===== src/rtl/axi_lite_master_if.sv =====
`default_nettype none
// ============================================================================
//  Module   : axi_lite_master_if
//  Purpose  : 128-bit AXI-Lite-style channel bundle between one master and
//             one slave. It carries the read address, read data, write
//             address, write data and write response channels.
//  Revision : 1.0  initial release
// ============================================================================
interface axi_lite_master_if;
   // read address channel
   logic [31:0]  readAddr_addr;
   logic         readAddr_valid;
   logic         readAddr_ready;
   // read data channel
   logic [127:0] readData_data;
   logic         readData_valid;
   logic         readData_ready;
   // write address channel
   logic [31:0]  writeAddr_addr;
   logic         writeAddr_valid;
   logic         writeAddr_ready;
   // write data channel
   logic [127:0] writeData_data;
   logic [15:0]  writeData_strb;
   logic         writeData_valid;
   logic         writeData_ready;
   // write response channel
   logic [31:0]  writeResp_msg;
   logic         writeResp_valid;
   logic         writeResp_ready;

   modport master (
      output readAddr_addr, readAddr_valid,
      input  readAddr_ready,
      input  readData_data, readData_valid,
      output readData_ready,
      output writeAddr_addr, writeAddr_valid,
      input  writeAddr_ready,
      output writeData_data, writeData_strb, writeData_valid,
      input  writeData_ready,
      input  writeResp_msg, writeResp_valid,
      output writeResp_ready
   );

   modport slave (
      input  readAddr_addr, readAddr_valid,
      output readAddr_ready,
      output readData_data, readData_valid,
      input  readData_ready,
      input  writeAddr_addr, writeAddr_valid,
      output writeAddr_ready,
      input  writeData_data, writeData_strb, writeData_valid,
      output writeData_ready,
      output writeResp_msg, writeResp_valid,
      input  writeResp_ready
   );
endinterface
`default_nettype wire


===== src/rtl/axi_lite_master.sv =====
`default_nettype none
// ============================================================================
//  Module   : axi_lite_master
//  Purpose  : Single-outstanding AXI-Lite-style master. It turns one client
//             request into a read or write on the 128-bit channel set. It
//             returns one response and aborts with an error if the slave
//             stalls for TIMEOUT cycles (0 disables the abort).
//  Revision : 1.0  initial release
// ============================================================================
module axi_lite_master #(
   parameter int unsigned TIMEOUT = 255
) (
   input  wire          clk,
   input  wire          rst,
   // client request
   input  wire          req_valid,
   output logic         req_ready,
   input  wire          req_write,
   input  wire  [31:0]  req_addr,
   input  wire  [127:0] req_wdata,
   input  wire  [15:0]  req_strb,
   // client response
   output logic         rsp_valid,
   input  wire          rsp_ready,
   output logic [127:0] rsp_rdata,
   output logic         rsp_err,
   // bus channels
   axi_lite_master_if.master bus
);

   localparam logic [15:0] C_TIMEOUT = 16'(TIMEOUT);

   typedef enum logic [2:0] {
      S_IDLE    = 3'd0,
      S_RD_ADDR = 3'd1,
      S_RD_DATA = 3'd2,
      S_WR_REQ  = 3'd3,
      S_WR_RESP = 3'd4,
      S_RESP    = 3'd5
   } state_t;

   state_t        state_q,   state_d;
   logic [15:0]   cnt_q,     cnt_d;
   logic          aw_done_q, aw_done_d;
   logic          w_done_q,  w_done_d;
   logic [31:0]   rd_addr_q, rd_addr_d;
   logic [31:0]   wr_addr_q, wr_addr_d;
   logic [127:0]  wdata_q,   wdata_d;
   logic [15:0]   strb_q,    strb_d;
   logic [127:0]  rdata_q,   rdata_d;
   logic          err_q,     err_d;

   logic [15:0]   w_cnt_inc;
   logic          w_timeout;
   logic          w_aw_hs;
   logic          w_w_hs;

   // Every output is a decode of registered state, so no input reaches an output combinationally.
   assign req_ready           = (state_q == S_IDLE);
   assign rsp_valid           = (state_q == S_RESP);
   assign rsp_rdata           = rdata_q;
   assign rsp_err             = err_q;
   assign bus.readAddr_addr   = rd_addr_q;
   assign bus.readAddr_valid  = (state_q == S_RD_ADDR);
   assign bus.readData_ready  = (state_q == S_RD_DATA);
   assign bus.writeAddr_addr  = wr_addr_q;
   assign bus.writeAddr_valid = (state_q == S_WR_REQ) && !aw_done_q;
   assign bus.writeData_data  = wdata_q;
   assign bus.writeData_strb  = strb_q;
   assign bus.writeData_valid = (state_q == S_WR_REQ) && !w_done_q;
   assign bus.writeResp_ready = (state_q == S_WR_RESP);

   // The wait counter saturates, so a late state change can never wrap it past the abort threshold.
   assign w_cnt_inc = (cnt_q == 16'hFFFF) ? cnt_q : cnt_q + 16'd1;
   assign w_timeout = (C_TIMEOUT != 16'd0) && (w_cnt_inc >= C_TIMEOUT);
   assign w_aw_hs   = !aw_done_q && bus.writeAddr_ready;
   assign w_w_hs    = !w_done_q  && bus.writeData_ready;

   // Next-state and holding-register update; a completing handshake is tested before the timeout.
   always_comb begin
      state_d   = state_q;
      cnt_d     = cnt_q;
      aw_done_d = aw_done_q;
      w_done_d  = w_done_q;
      rd_addr_d = rd_addr_q;
      wr_addr_d = wr_addr_q;
      wdata_d   = wdata_q;
      strb_d    = strb_q;
      rdata_d   = rdata_q;
      err_d     = err_q;

      case (state_q)
         S_IDLE: begin
            if (req_valid) begin
               cnt_d     = 16'd0;
               aw_done_d = 1'b0;
               w_done_d  = 1'b0;
               rdata_d   = '0;
               err_d     = 1'b0;
               // only the channel actually used by this transfer carries the request fields
               rd_addr_d = req_write ? 32'd0 : req_addr;
               wr_addr_d = req_write ? req_addr : 32'd0;
               wdata_d   = req_write ? req_wdata : '0;
               strb_d    = req_write ? req_strb : 16'd0;
               state_d   = req_write ? S_WR_REQ : S_RD_ADDR;
            end
         end

         S_RD_ADDR: begin
            cnt_d = w_cnt_inc;
            if (bus.readAddr_ready) begin
               state_d = S_RD_DATA;
            end else if (w_timeout) begin
               rdata_d = '0;
               err_d   = 1'b1;
               state_d = S_RESP;
            end
         end

         S_RD_DATA: begin
            cnt_d = w_cnt_inc;
            if (bus.readData_valid) begin
               rdata_d = bus.readData_data;
               err_d   = 1'b0;
               state_d = S_RESP;
            end else if (w_timeout) begin
               rdata_d = '0;
               err_d   = 1'b1;
               state_d = S_RESP;
            end
         end

         S_WR_REQ: begin
            cnt_d     = w_cnt_inc;
            aw_done_d = aw_done_q | w_aw_hs;
            w_done_d  = w_done_q  | w_w_hs;
            if (aw_done_d && w_done_d) begin
               state_d = S_WR_RESP;
            end else if (w_timeout) begin
               rdata_d = '0;
               err_d   = 1'b1;
               state_d = S_RESP;
            end
         end

         S_WR_RESP: begin
            cnt_d = w_cnt_inc;
            if (bus.writeResp_valid) begin
               rdata_d = '0;
               err_d   = (bus.writeResp_msg != 32'd0);
               state_d = S_RESP;
            end else if (w_timeout) begin
               rdata_d = '0;
               err_d   = 1'b1;
               state_d = S_RESP;
            end
         end

         S_RESP: begin
            if (rsp_ready) begin
               // drop every held bus value as the master goes idle
               cnt_d     = 16'd0;
               aw_done_d = 1'b0;
               w_done_d  = 1'b0;
               rd_addr_d = 32'd0;
               wr_addr_d = 32'd0;
               wdata_d   = '0;
               strb_d    = 16'd0;
               rdata_d   = '0;
               err_d     = 1'b0;
               state_d   = S_IDLE;
            end
         end

         default: begin
            state_d = S_IDLE;
         end
      endcase
   end

   // State and holding registers; reset abandons any in-flight transfer.
   always_ff @(posedge clk) begin
      if (rst) begin
         state_q   <= S_IDLE;
         cnt_q     <= 16'd0;
         aw_done_q <= 1'b0;
         w_done_q  <= 1'b0;
         rd_addr_q <= 32'd0;
         wr_addr_q <= 32'd0;
         wdata_q   <= '0;
         strb_q    <= 16'd0;
         rdata_q   <= '0;
         err_q     <= 1'b0;
      end else begin
         state_q   <= state_d;
         cnt_q     <= cnt_d;
         aw_done_q <= aw_done_d;
         w_done_q  <= w_done_d;
         rd_addr_q <= rd_addr_d;
         wr_addr_q <= wr_addr_d;
         wdata_q   <= wdata_d;
         strb_q    <= strb_d;
         rdata_q   <= rdata_d;
         err_q     <= err_d;
      end
   end

endmodule
`default_nettype wire

===== src/flat_wrapper.sv =====
// flat-port wrapper written by rule: the top's interface ports become plain ports
module axi_lite_master_flat 
#(
   parameter int unsigned TIMEOUT = 255
)
  (clk, rst, req_valid, req_ready, req_write, req_addr, req_wdata, req_strb, rsp_valid, rsp_ready, rsp_rdata, rsp_err, bus_readAddr_addr, bus_readAddr_valid, bus_readAddr_ready, bus_readData_data, bus_readData_valid, bus_readData_ready, bus_writeAddr_addr, bus_writeAddr_valid, bus_writeAddr_ready, bus_writeData_data, bus_writeData_strb, bus_writeData_valid, bus_writeData_ready, bus_writeResp_msg, bus_writeResp_valid, bus_writeResp_ready);
  axi_lite_master_if bus_i ();
  input  wire clk;
  input  wire rst;
  input  wire req_valid;
  output logic req_ready;
  input  wire req_write;
  input  wire  [31:0] req_addr;
  input  wire  [127:0] req_wdata;
  input  wire  [15:0] req_strb;
  output logic rsp_valid;
  input  wire rsp_ready;
  output logic [127:0] rsp_rdata;
  output logic rsp_err;
  output wire logic [$bits(bus_i.readAddr_addr)-1:0] bus_readAddr_addr;
  output wire logic [$bits(bus_i.readAddr_valid)-1:0] bus_readAddr_valid;
  input wire logic [$bits(bus_i.readAddr_ready)-1:0] bus_readAddr_ready;
  input wire logic [$bits(bus_i.readData_data)-1:0] bus_readData_data;
  input wire logic [$bits(bus_i.readData_valid)-1:0] bus_readData_valid;
  output wire logic [$bits(bus_i.readData_ready)-1:0] bus_readData_ready;
  output wire logic [$bits(bus_i.writeAddr_addr)-1:0] bus_writeAddr_addr;
  output wire logic [$bits(bus_i.writeAddr_valid)-1:0] bus_writeAddr_valid;
  input wire logic [$bits(bus_i.writeAddr_ready)-1:0] bus_writeAddr_ready;
  output wire logic [$bits(bus_i.writeData_data)-1:0] bus_writeData_data;
  output wire logic [$bits(bus_i.writeData_strb)-1:0] bus_writeData_strb;
  output wire logic [$bits(bus_i.writeData_valid)-1:0] bus_writeData_valid;
  input wire logic [$bits(bus_i.writeData_ready)-1:0] bus_writeData_ready;
  input wire logic [$bits(bus_i.writeResp_msg)-1:0] bus_writeResp_msg;
  input wire logic [$bits(bus_i.writeResp_valid)-1:0] bus_writeResp_valid;
  output wire logic [$bits(bus_i.writeResp_ready)-1:0] bus_writeResp_ready;
  assign bus_readAddr_addr = bus_i.readAddr_addr;
  assign bus_readAddr_valid = bus_i.readAddr_valid;
  assign bus_i.readAddr_ready = bus_readAddr_ready;
  assign bus_i.readData_data = bus_readData_data;
  assign bus_i.readData_valid = bus_readData_valid;
  assign bus_readData_ready = bus_i.readData_ready;
  assign bus_writeAddr_addr = bus_i.writeAddr_addr;
  assign bus_writeAddr_valid = bus_i.writeAddr_valid;
  assign bus_i.writeAddr_ready = bus_writeAddr_ready;
  assign bus_writeData_data = bus_i.writeData_data;
  assign bus_writeData_strb = bus_i.writeData_strb;
  assign bus_writeData_valid = bus_i.writeData_valid;
  assign bus_i.writeData_ready = bus_writeData_ready;
  assign bus_i.writeResp_msg = bus_writeResp_msg;
  assign bus_i.writeResp_valid = bus_writeResp_valid;
  assign bus_writeResp_ready = bus_i.writeResp_ready;
  axi_lite_master #(.TIMEOUT(TIMEOUT)) u_core (.clk(clk), .rst(rst), .req_valid(req_valid), .req_ready(req_ready), .req_write(req_write), .req_addr(req_addr), .req_wdata(req_wdata), .req_strb(req_strb), .rsp_valid(rsp_valid), .rsp_ready(rsp_ready), .rsp_rdata(rsp_rdata), .rsp_err(rsp_err), .bus(bus_i));
endmodule

===== config.mk =====
export PLATFORM = ihp-sg13g2
export DESIGN_NAME = axi_lite_master_flat
export DESIGN_NICKNAME = d
export VERILOG_FILES = /design/src/rtl/axi_lite_master_if.sv /design/src/rtl/axi_lite_master.sv /design/src/flat_wrapper.sv
export SDC_FILE = /design/constraint.sdc
export NUM_CORES = 1
export LEC_CHECK = 0
export BUFFER_PORTS_ARGS = -buffer_cell sg13g2_buf_2
export CAP_MARGIN = 20
export CORE_MARGIN = 35
export CORE_UTILIZATION = 47
export CTS_BUF_LIST = sg13g2_buf_16
export DETAILED_ROUTE_END_ITERATION = 7
export PLACE_DENSITY = 0.83
export SLEW_MARGIN = 10
export SYNTH_ARGS = -nofsm -noshare
export SYNTH_HDL_FRONTEND = slang
export SYNTH_SLANG_ARGS = --single-unit

===== constraint.sdc =====
create_clock -name clk -period 1.4 [get_ports clk]
set_input_delay 0.21 -clock clk [delete_from_list [all_inputs] [get_ports clk]]
set_output_delay 0.21 -clock clk [all_outputs]
set_load 0.02 [all_outputs]

==> results of run 1 <==
[final cells by class]
| type | count | area share, % |
|---|---|---|
| Clock inverter | 1 | 0.0152 |
| Clock buffer | 57 | 5.40 |
| Timing Repair Buffer | 1103 | 23.4 |
| Inverter | 140 | 1.62 |
| Tie cell | 358 | 5.43 |
| Sequential cell | 358 | 36.7 |
| Multi-Input combinational cell | 1448 | 27.5 |
[power groups by stage]
stage	clock network [mW]	logic, mW	registers, mW
finish	9.06	10.7	15.4
global route	9.41	11.5	15.5
CTS	9.06	10.1	15.4
detailed placement	0	9.90	15.5
global placement	0	9.52	15.5
floorplan	0	5.15	15.9
[metal layers]
layer   wire length (um)  vias up  share of wire, %  global-route usage [%]
Metal1                 -     9903                 -                       -
Metal2             57200     9778                47                    30.6
Metal3             56000     1155                46                    21.6
Metal4              8890       40               7.2                    1.49
Metal5               789        -              0.64                   0.247
[layout by cell type, fill, tap and decap left out, types with 2 or more instances in the layout]
master      n
buf_2     788
tiehi     358
dfrbpq_1  354
nand3_1   341
a21oi_1   316
o21ai_1   283
nand2_1   227
buf_1     206
inv_1     138
nand2b_1  137
buf_8      70
buf_16     68
a21oi_2    48
buf_4      28
nor2_1     23
nor3_1     10
nand4_1     7
nor4_1      7
or2_1       6
nor3_2      5
nor2b_1     5
and2_1      4
or4_1       4
a21o_1      4
a22oi_1     4
dfrbpq_2    4
nor2_2      3
nor4_2      3
nor2b_2     2
inv_2       2
mux2_1      2
[timing repair]
item / 4_1_cts / 5_1_grt
hold buffers: 0 / 0
setup endpoints to repair: 110 / 285
setup buffers: 6 / 6
pin swaps: 9 / 48
gates resized for setup: 43 / 97
[through the flow]
step                TNS (ns)  instance area [um^2]  power [mW]  instances
floorplan                  0                 36100        21.0       2529
global placement     -0.0542                 44300        25.0       3391
detailed placement     -3.65                 44400        25.4       3396
CTS                   -0.951                 47300        34.6       3460
global route           -8.55                 47900        36.4       3465
finish                 -1.15                 47900        35.2       3465
[state kept, by name, indices dropped and copies added, names as in the netlist]
register / cells
u_core.aw_done_q: 1
u_core.w_done_q: 1
u_core.bus.writeData_strb: 16
u_core.bus.writeAddr_addr: 32
u_core.bus.readAddr_addr: 32
u_core.state_q: 3
u_core.cnt_q: 16
u_core.rsp_err: 1
u_core.bus.writeData_data: 128
u_core.rsp_rdata: 128
[path summary, 6_finish.rpt]
check	start	endpoint	slack, ns
worst max-delay path	u_core.cnt_q[5]$_SDFFE_PP0P_	u_core.cnt_q[4]$_SDFFE_PP0P_	-0.08
worst min-delay path	bus_readData_data[20]	u_core.rsp_rdata[20]$_SDFFE_PP0P_	0.10
worst max register to register	u_core.cnt_q[5]$_SDFFE_PP0P_	u_core.cnt_q[4]$_SDFFE_PP0P_	-0.08
worst min register to register	u_core.bus.writeAddr_addr[14]$_SDFFE_PP0P_	u_core.bus.writeAddr_addr[14]$_SDFFE_PP0P_	0.29
[logic make-up (layout without fill, tap and decap cells)]
| group | Yosys count | in the layout | synth area share [%] |
|---|---|---|---|
| AO/OA/AOI/OAI | 656 | 656 | 17.9 |
| XOR/XNOR | 2 | 2 | 0.0867 |
| buffers and inverters | 365 | 1301 | 9.19 |
| flip-flops | 358 | 358 | 52.4 |
| multiplexers | 3 | 3 | 0.163 |
| other | 1 | 358 | 0.0217 |
| AND/OR/NAND/NOR | 787 | 787 | 20.3 |
[worst max-delay path: cells and delay by family (launching register included)]
| family | cells | cell delay [ns] |
|---|---|---|
| AO/OA/AOI/OAI | 2 | 0.11 |
| buffers and inverters | 4 | 0.42 |
| AND/OR/NAND/NOR | 4 | 0.64 |
| flip-flops | 1 | 0.18 |
==> metrics, run 1 <==
vias in the first global route=20.0k; Clock transition at path regs=0.03 ns; antenna cell count=0; post-synthesis cell type count=33; Sw Share=28.1%; Commonest cells post-synth=a21oi_1 (363), dfrbpq_1 (358), nand3_1 (341); Num CTS Buffers=54; # IOs=690; WP data required=1.55 ns; Setup Crit Path Kind=register to register; Logic pwr share=30.4%; Mean Syn Cell Area=15.4 um^2; count of final max-slew check failures=0; max-fanout violation count=0; H-tree levels=3; Tmin final=1.48 ns; Initial Util=48.2%; fin nets=3809; Clk pwr share=25.7%; fill count=3101; pin count of the biggest net entering global routing=9; Reg power frac=43.8%; # port buffers=689; maximum vdd ir drop=25.6 mV; final core occ=68.9%; initial antenna violation count=0; Clock Latency Late Sink=0.28 ns; synth top area cells=dfrbpq_1 (52%), a21oi_1 (9.8%), nand3_1 (9.2%); R2R cell count=10; dpl ws=-0.222 ns; Post-route DRC=0; Clock Sink Count=358; CTS tree=built; Hold Crit Depth=3; outcome=finished, violations left; Mapped Cells=2172; unrepaired setup endpoints after global routing=true; Register Area=0.0175 mm^2; multi-input logic area=0.0132 mm^2; Synth warnings=1; Final ANT Viol Nets=0; Die Width=337 um; share of cells above drive strength 1=29.6%; crit-path max cell delay=0.21 ns; PwrDens=736 mW/mm^2; Tapcells=0; Total Routing Usage GR=13.3%; Startpoint Class=register; worst-path fanout max=8; max-cap violations=0; Internal=25.3 mW; f_max=677 MHz; routed vias=20.9k; prevailing post-synth register cell=dfrbpq_1; Worst Setup End Kind=register; slew margin rel.=91.5%; Vias/cell=6.02; clock root buffer=buf_16; Final setup viols=62; core area=0.0695 mm^2; post-detail-place hpwl=101000 um; synthesized area=0.0335 mm^2; register area share after synthesis=52.4%; Leakage Power=1750 nW; Hold Fails Final Rpt=0; WL final=123000 um; die area=0.113 mm^2; failing checks=setup timing; WL/cell=35.4 um; CP most frequent cell=o21ai_1; global-route wire length before repair=167000 um; worst hold margin=0.104 ns; #FFs+latches synth=358; gpl congestion=0.713; Hold Path Class=input port to register; CTS Buffer Depth=3; crit share post-route=105%; die height=337 um; Congestion Overflow GR=0; total iterations of the first detailed-routing run=5; post-route setup slack=-0.0765 ns; clk_skew=0.00738 ns; Area Growth Syn to Fin=43.0%; initial detailed-routing violation count=1763; row count=69; largest area contributor in the netlist=dfrbpq_1; count leader, synth=a21oi_1; Crit-path slowest cell=nor4_2; Sw Pwr=9.91 mW; area share of the largest cell type after synthesis=52.4%; CP arrival=1.63 ns; Least-Margin Pin Slew=0.214 ns; CP cell instances=buf_2, nand3_1, buf_4, buf_1, or4_1, nor4_2, buf_8, o21ai_1, o21ai_1, nor2b_1
Power figures use the tool's default switching activity.
==> run 2, diff against run 1 <==
--- a/config.mk
+++ b/config.mk
@@ -13,3 +13,3 @@
 export DETAILED_ROUTE_END_ITERATION = 7
-export PLACE_DENSITY = 0.83
+export PLACE_DENSITY = 0.79
 export SLEW_MARGIN = 10
==> constraint.sdc (replaced) <==
create_clock -name clk -period 1.4 [get_ports clk]
set_input_delay 0.07 -clock clk [delete_from_list [all_inputs] [get_ports clk]]
set_output_delay 0.07 -clock clk [all_outputs]
set_load 0.02 [all_outputs]
==> run 2 against run 1 <==
  * The flow still finishes with violations (setup timing)
  * Via count rose by 23%
  * Clock skew rose by 0.0013 ns
  * Critical path type unchanged
  * Utilization up 8.1 points
==> metrics, run 2 (synthesis results as in run 1) <==
crit share post-route=107% (+1.1 points); PwrDens=691 mW/mm^2 (-6.1%); crit-path max cell delay=0.20 ns (about the same); Congestion Overflow GR=0 (unchanged); core area=0.0695 mm^2 (unchanged); gpl congestion=0.705 (-1.0%); failing checks=setup timing; Leakage Power=1580 nW (-9.8%); Power Total=37.0 mW (+4.9%); initial antenna violation count=0 (unchanged); Die Width=337 um (unchanged); CP most frequent cell=buf_16; most frequent cells in the layout=buf_2 (759), tiehi (358), dfrbpq_1 (350), nand3_1 (341), dlygate4sd3_1 (303); # port buffers=689 (unchanged); vias in the first global route=22.8k (+14%); Tmin final=1.49 ns (+0.0147 ns); routed vias=25.7k (+23%); slew margin rel.=89.6% (-1.9 points); post-route setup slack=-0.0912 ns (-0.0147 ns); multi-input logic area=0.0133 mm^2 (+1.3%); post-detail-place hpwl=102000 um (+0.58%); most common cell after layout, fill and taps aside=buf_2; Startpoint Class=register; fin nets=4135 (+8.6%); CTS tree=built; Hold Path Class=input port to register; initial detailed-routing violation count=3144 (+78%); WL final=161000 um (+31%); Clock Sink Count=358 (unchanged); max-cap violations=0 (unchanged); CP cell instances=nand4_1, nor3_2, mux2_1, nor2_2, buf_8, buf_16, buf_16, buf_16, a21oi_2, o21ai_1; Setup Crit Path Kind=register to register; Crit-path slowest cell=mux2_1; Hold Fails Final Rpt=0 (unchanged); crit path buf inv count=4 (unchanged); clk_skew=0.00869 ns (+0.00131 ns); Register Area=0.0176 mm^2 (about the same); Initial Util=48.2% (unchanged); worst hold margin=0.0516 ns (-0.0529 ns); dpl cells=3406 (+0.29%); WP data required=1.51 ns (-0.04 ns); fill count=2412 (-22%); share of cells above drive strength 1=27.4% (-2.1 points); Clock transition at path regs=0.03 ns (about the same); maximum vdd ir drop=26.7 mV (+4.1%); pin count of the biggest net entering global routing=9 (unchanged); Final setup viols=34 (-45%); Tapcells=0 (unchanged); Worst Setup End Kind=register; f_max=671 MHz (-0.99%); Num CTS Buffers=54 (unchanged); Top delay family on crit path=simple AND/OR/NAND/NOR gates; Area Growth Syn to Fin=59.9%; worst-path fanout max=8 (unchanged); H-tree levels=3 (unchanged); CTS Buffer Depth=3 (unchanged); outcome=finished, violations left; # IOs=690 (unchanged); CP arrival=1.61 ns (-0.02 ns); Final ANT Viol Nets=0 (unchanged); Clock Latency Late Sink=0.28 ns (about the same); Total Routing Usage GR=16.2% (+2.9 points); Post-route DRC=0 (unchanged); die area=0.113 mm^2 (unchanged); final core occ=77.0% (+8.1 points); global-route wire length before repair=202000 um (+21%); die height=337 um (unchanged); unrepaired setup endpoints after global routing=true; Vias/cell=6.78 (+13%); dpl ws=-0.361 ns (-0.139 ns); non-filler instance count after layout=3791 (+9.4%); max-fanout violation count=0 (unchanged); WL/cell=42.5 um (+20%); total iterations of the first detailed-routing run=5 (unchanged); antenna cell count=0 (unchanged); row count=69 (unchanged); Least-Margin Pin Slew=0.260 ns (+0.0466 ns); clock root buffer=buf_16; count of final max-slew check failures=0 (unchanged)
-- run 2: cell count changes in the layout (fill, tap and decap cells not counted), moves of 2 or more --
cell,delta
buf_8,-11
dfrbpq_2,+4
buf_16,+14
buf_4,+5
buf_2,-29
inv_4,+2
buf_1,+44
dlygate4sd3_1,+303
a21oi_1,-34
dfrbpq_1,-4
a21oi_2,+34
-- run 2: path summary, 6_finish.rpt --
| kind | from | endpoint | slack, ns | cells past startpoint |
|---|---|---|---|---|
| worst max-delay path | u_core.cnt_q[2]$_SDFFE_PP0P_ | u_core.rsp_rdata[29]$_SDFFE_PP0P_ | -0.09 | 10 |
| worst min-delay path | req_wdata[24] | u_core.bus.writeData_data[24]$_SDFFE_PP0P_ | 0.05 | 3 |
| worst max register to register | u_core.cnt_q[2]$_SDFFE_PP0P_ | u_core.rsp_rdata[29]$_SDFFE_PP0P_ | -0.09 | 10 |
| worst min register to register | u_core.bus.writeData_strb[10]$_SDFFE_PP0P_ | u_core.bus.writeData_strb[10]$_SDFFE_PP0P_ | 0.30 | 2 |
-- run 2: cell type report --
type,count,share of cell area [%]
repair buffers,1429,31.1
clock buffers,57,4.83
inverters,140,1.44
multi-input cells,1448,24.9
flip-flops and latches,358,32.8
clock inverters,1,0.0136
tie cells,358,4.86
-- run 2: worst register-to-register path, stage delays in order, from the launching register on --
cell and delay, ns:
dfrbpq_2 0.19, nand4_1 0.14, nor3_2 0.12, mux2_1 0.20, nor2_2 0.10, buf_8 0.11, buf_16 0.07, buf_16 0.08
buf_16 0.08, a21oi_2 0.05, o21ai_1 0.19
-- run 2: what timing repair did --
item                                    CTS  global route
resized for setup                        19           190
hold buffers                            303             0
endpoints found under the setup margin  138           222
gates cloned                              0             0
endpoints found under the hold margin   335             0
pin swaps                                 2           113
setup buffers                             2            22
-- run 2: routing by layer --
metal	global-route usage, %	share of wire (%)	wire length [um]	up-vias
Metal5	0.103	1.4	2280	-
Metal4	3.53	16	25400	231
Metal3	24.5	41	65900	2944
Metal2	38.2	42	67700	12000
Metal1	-	-	-	10500
-- run 2: power by group --
group,internal [mW],total (mW),switching [mW]
clock network,5.93,9.39,3.46
logic,4.64,12.0,7.38
registers,15.1,15.5,0.454
total,25.7,37.0,11.3
-- run 2: stage by stage --
| step | setup TNS, ns | area (um^2) |
|---|---|---|
| global route | -7.46 | 53500 |
| detailed placement | -16.56 | 44300 |
| finish | -0.957 | 53500 |
| global placement | -0.634 | 44300 |
| CTS | -0.151 | 51900 |
| floorplan | 0 | 36100 |
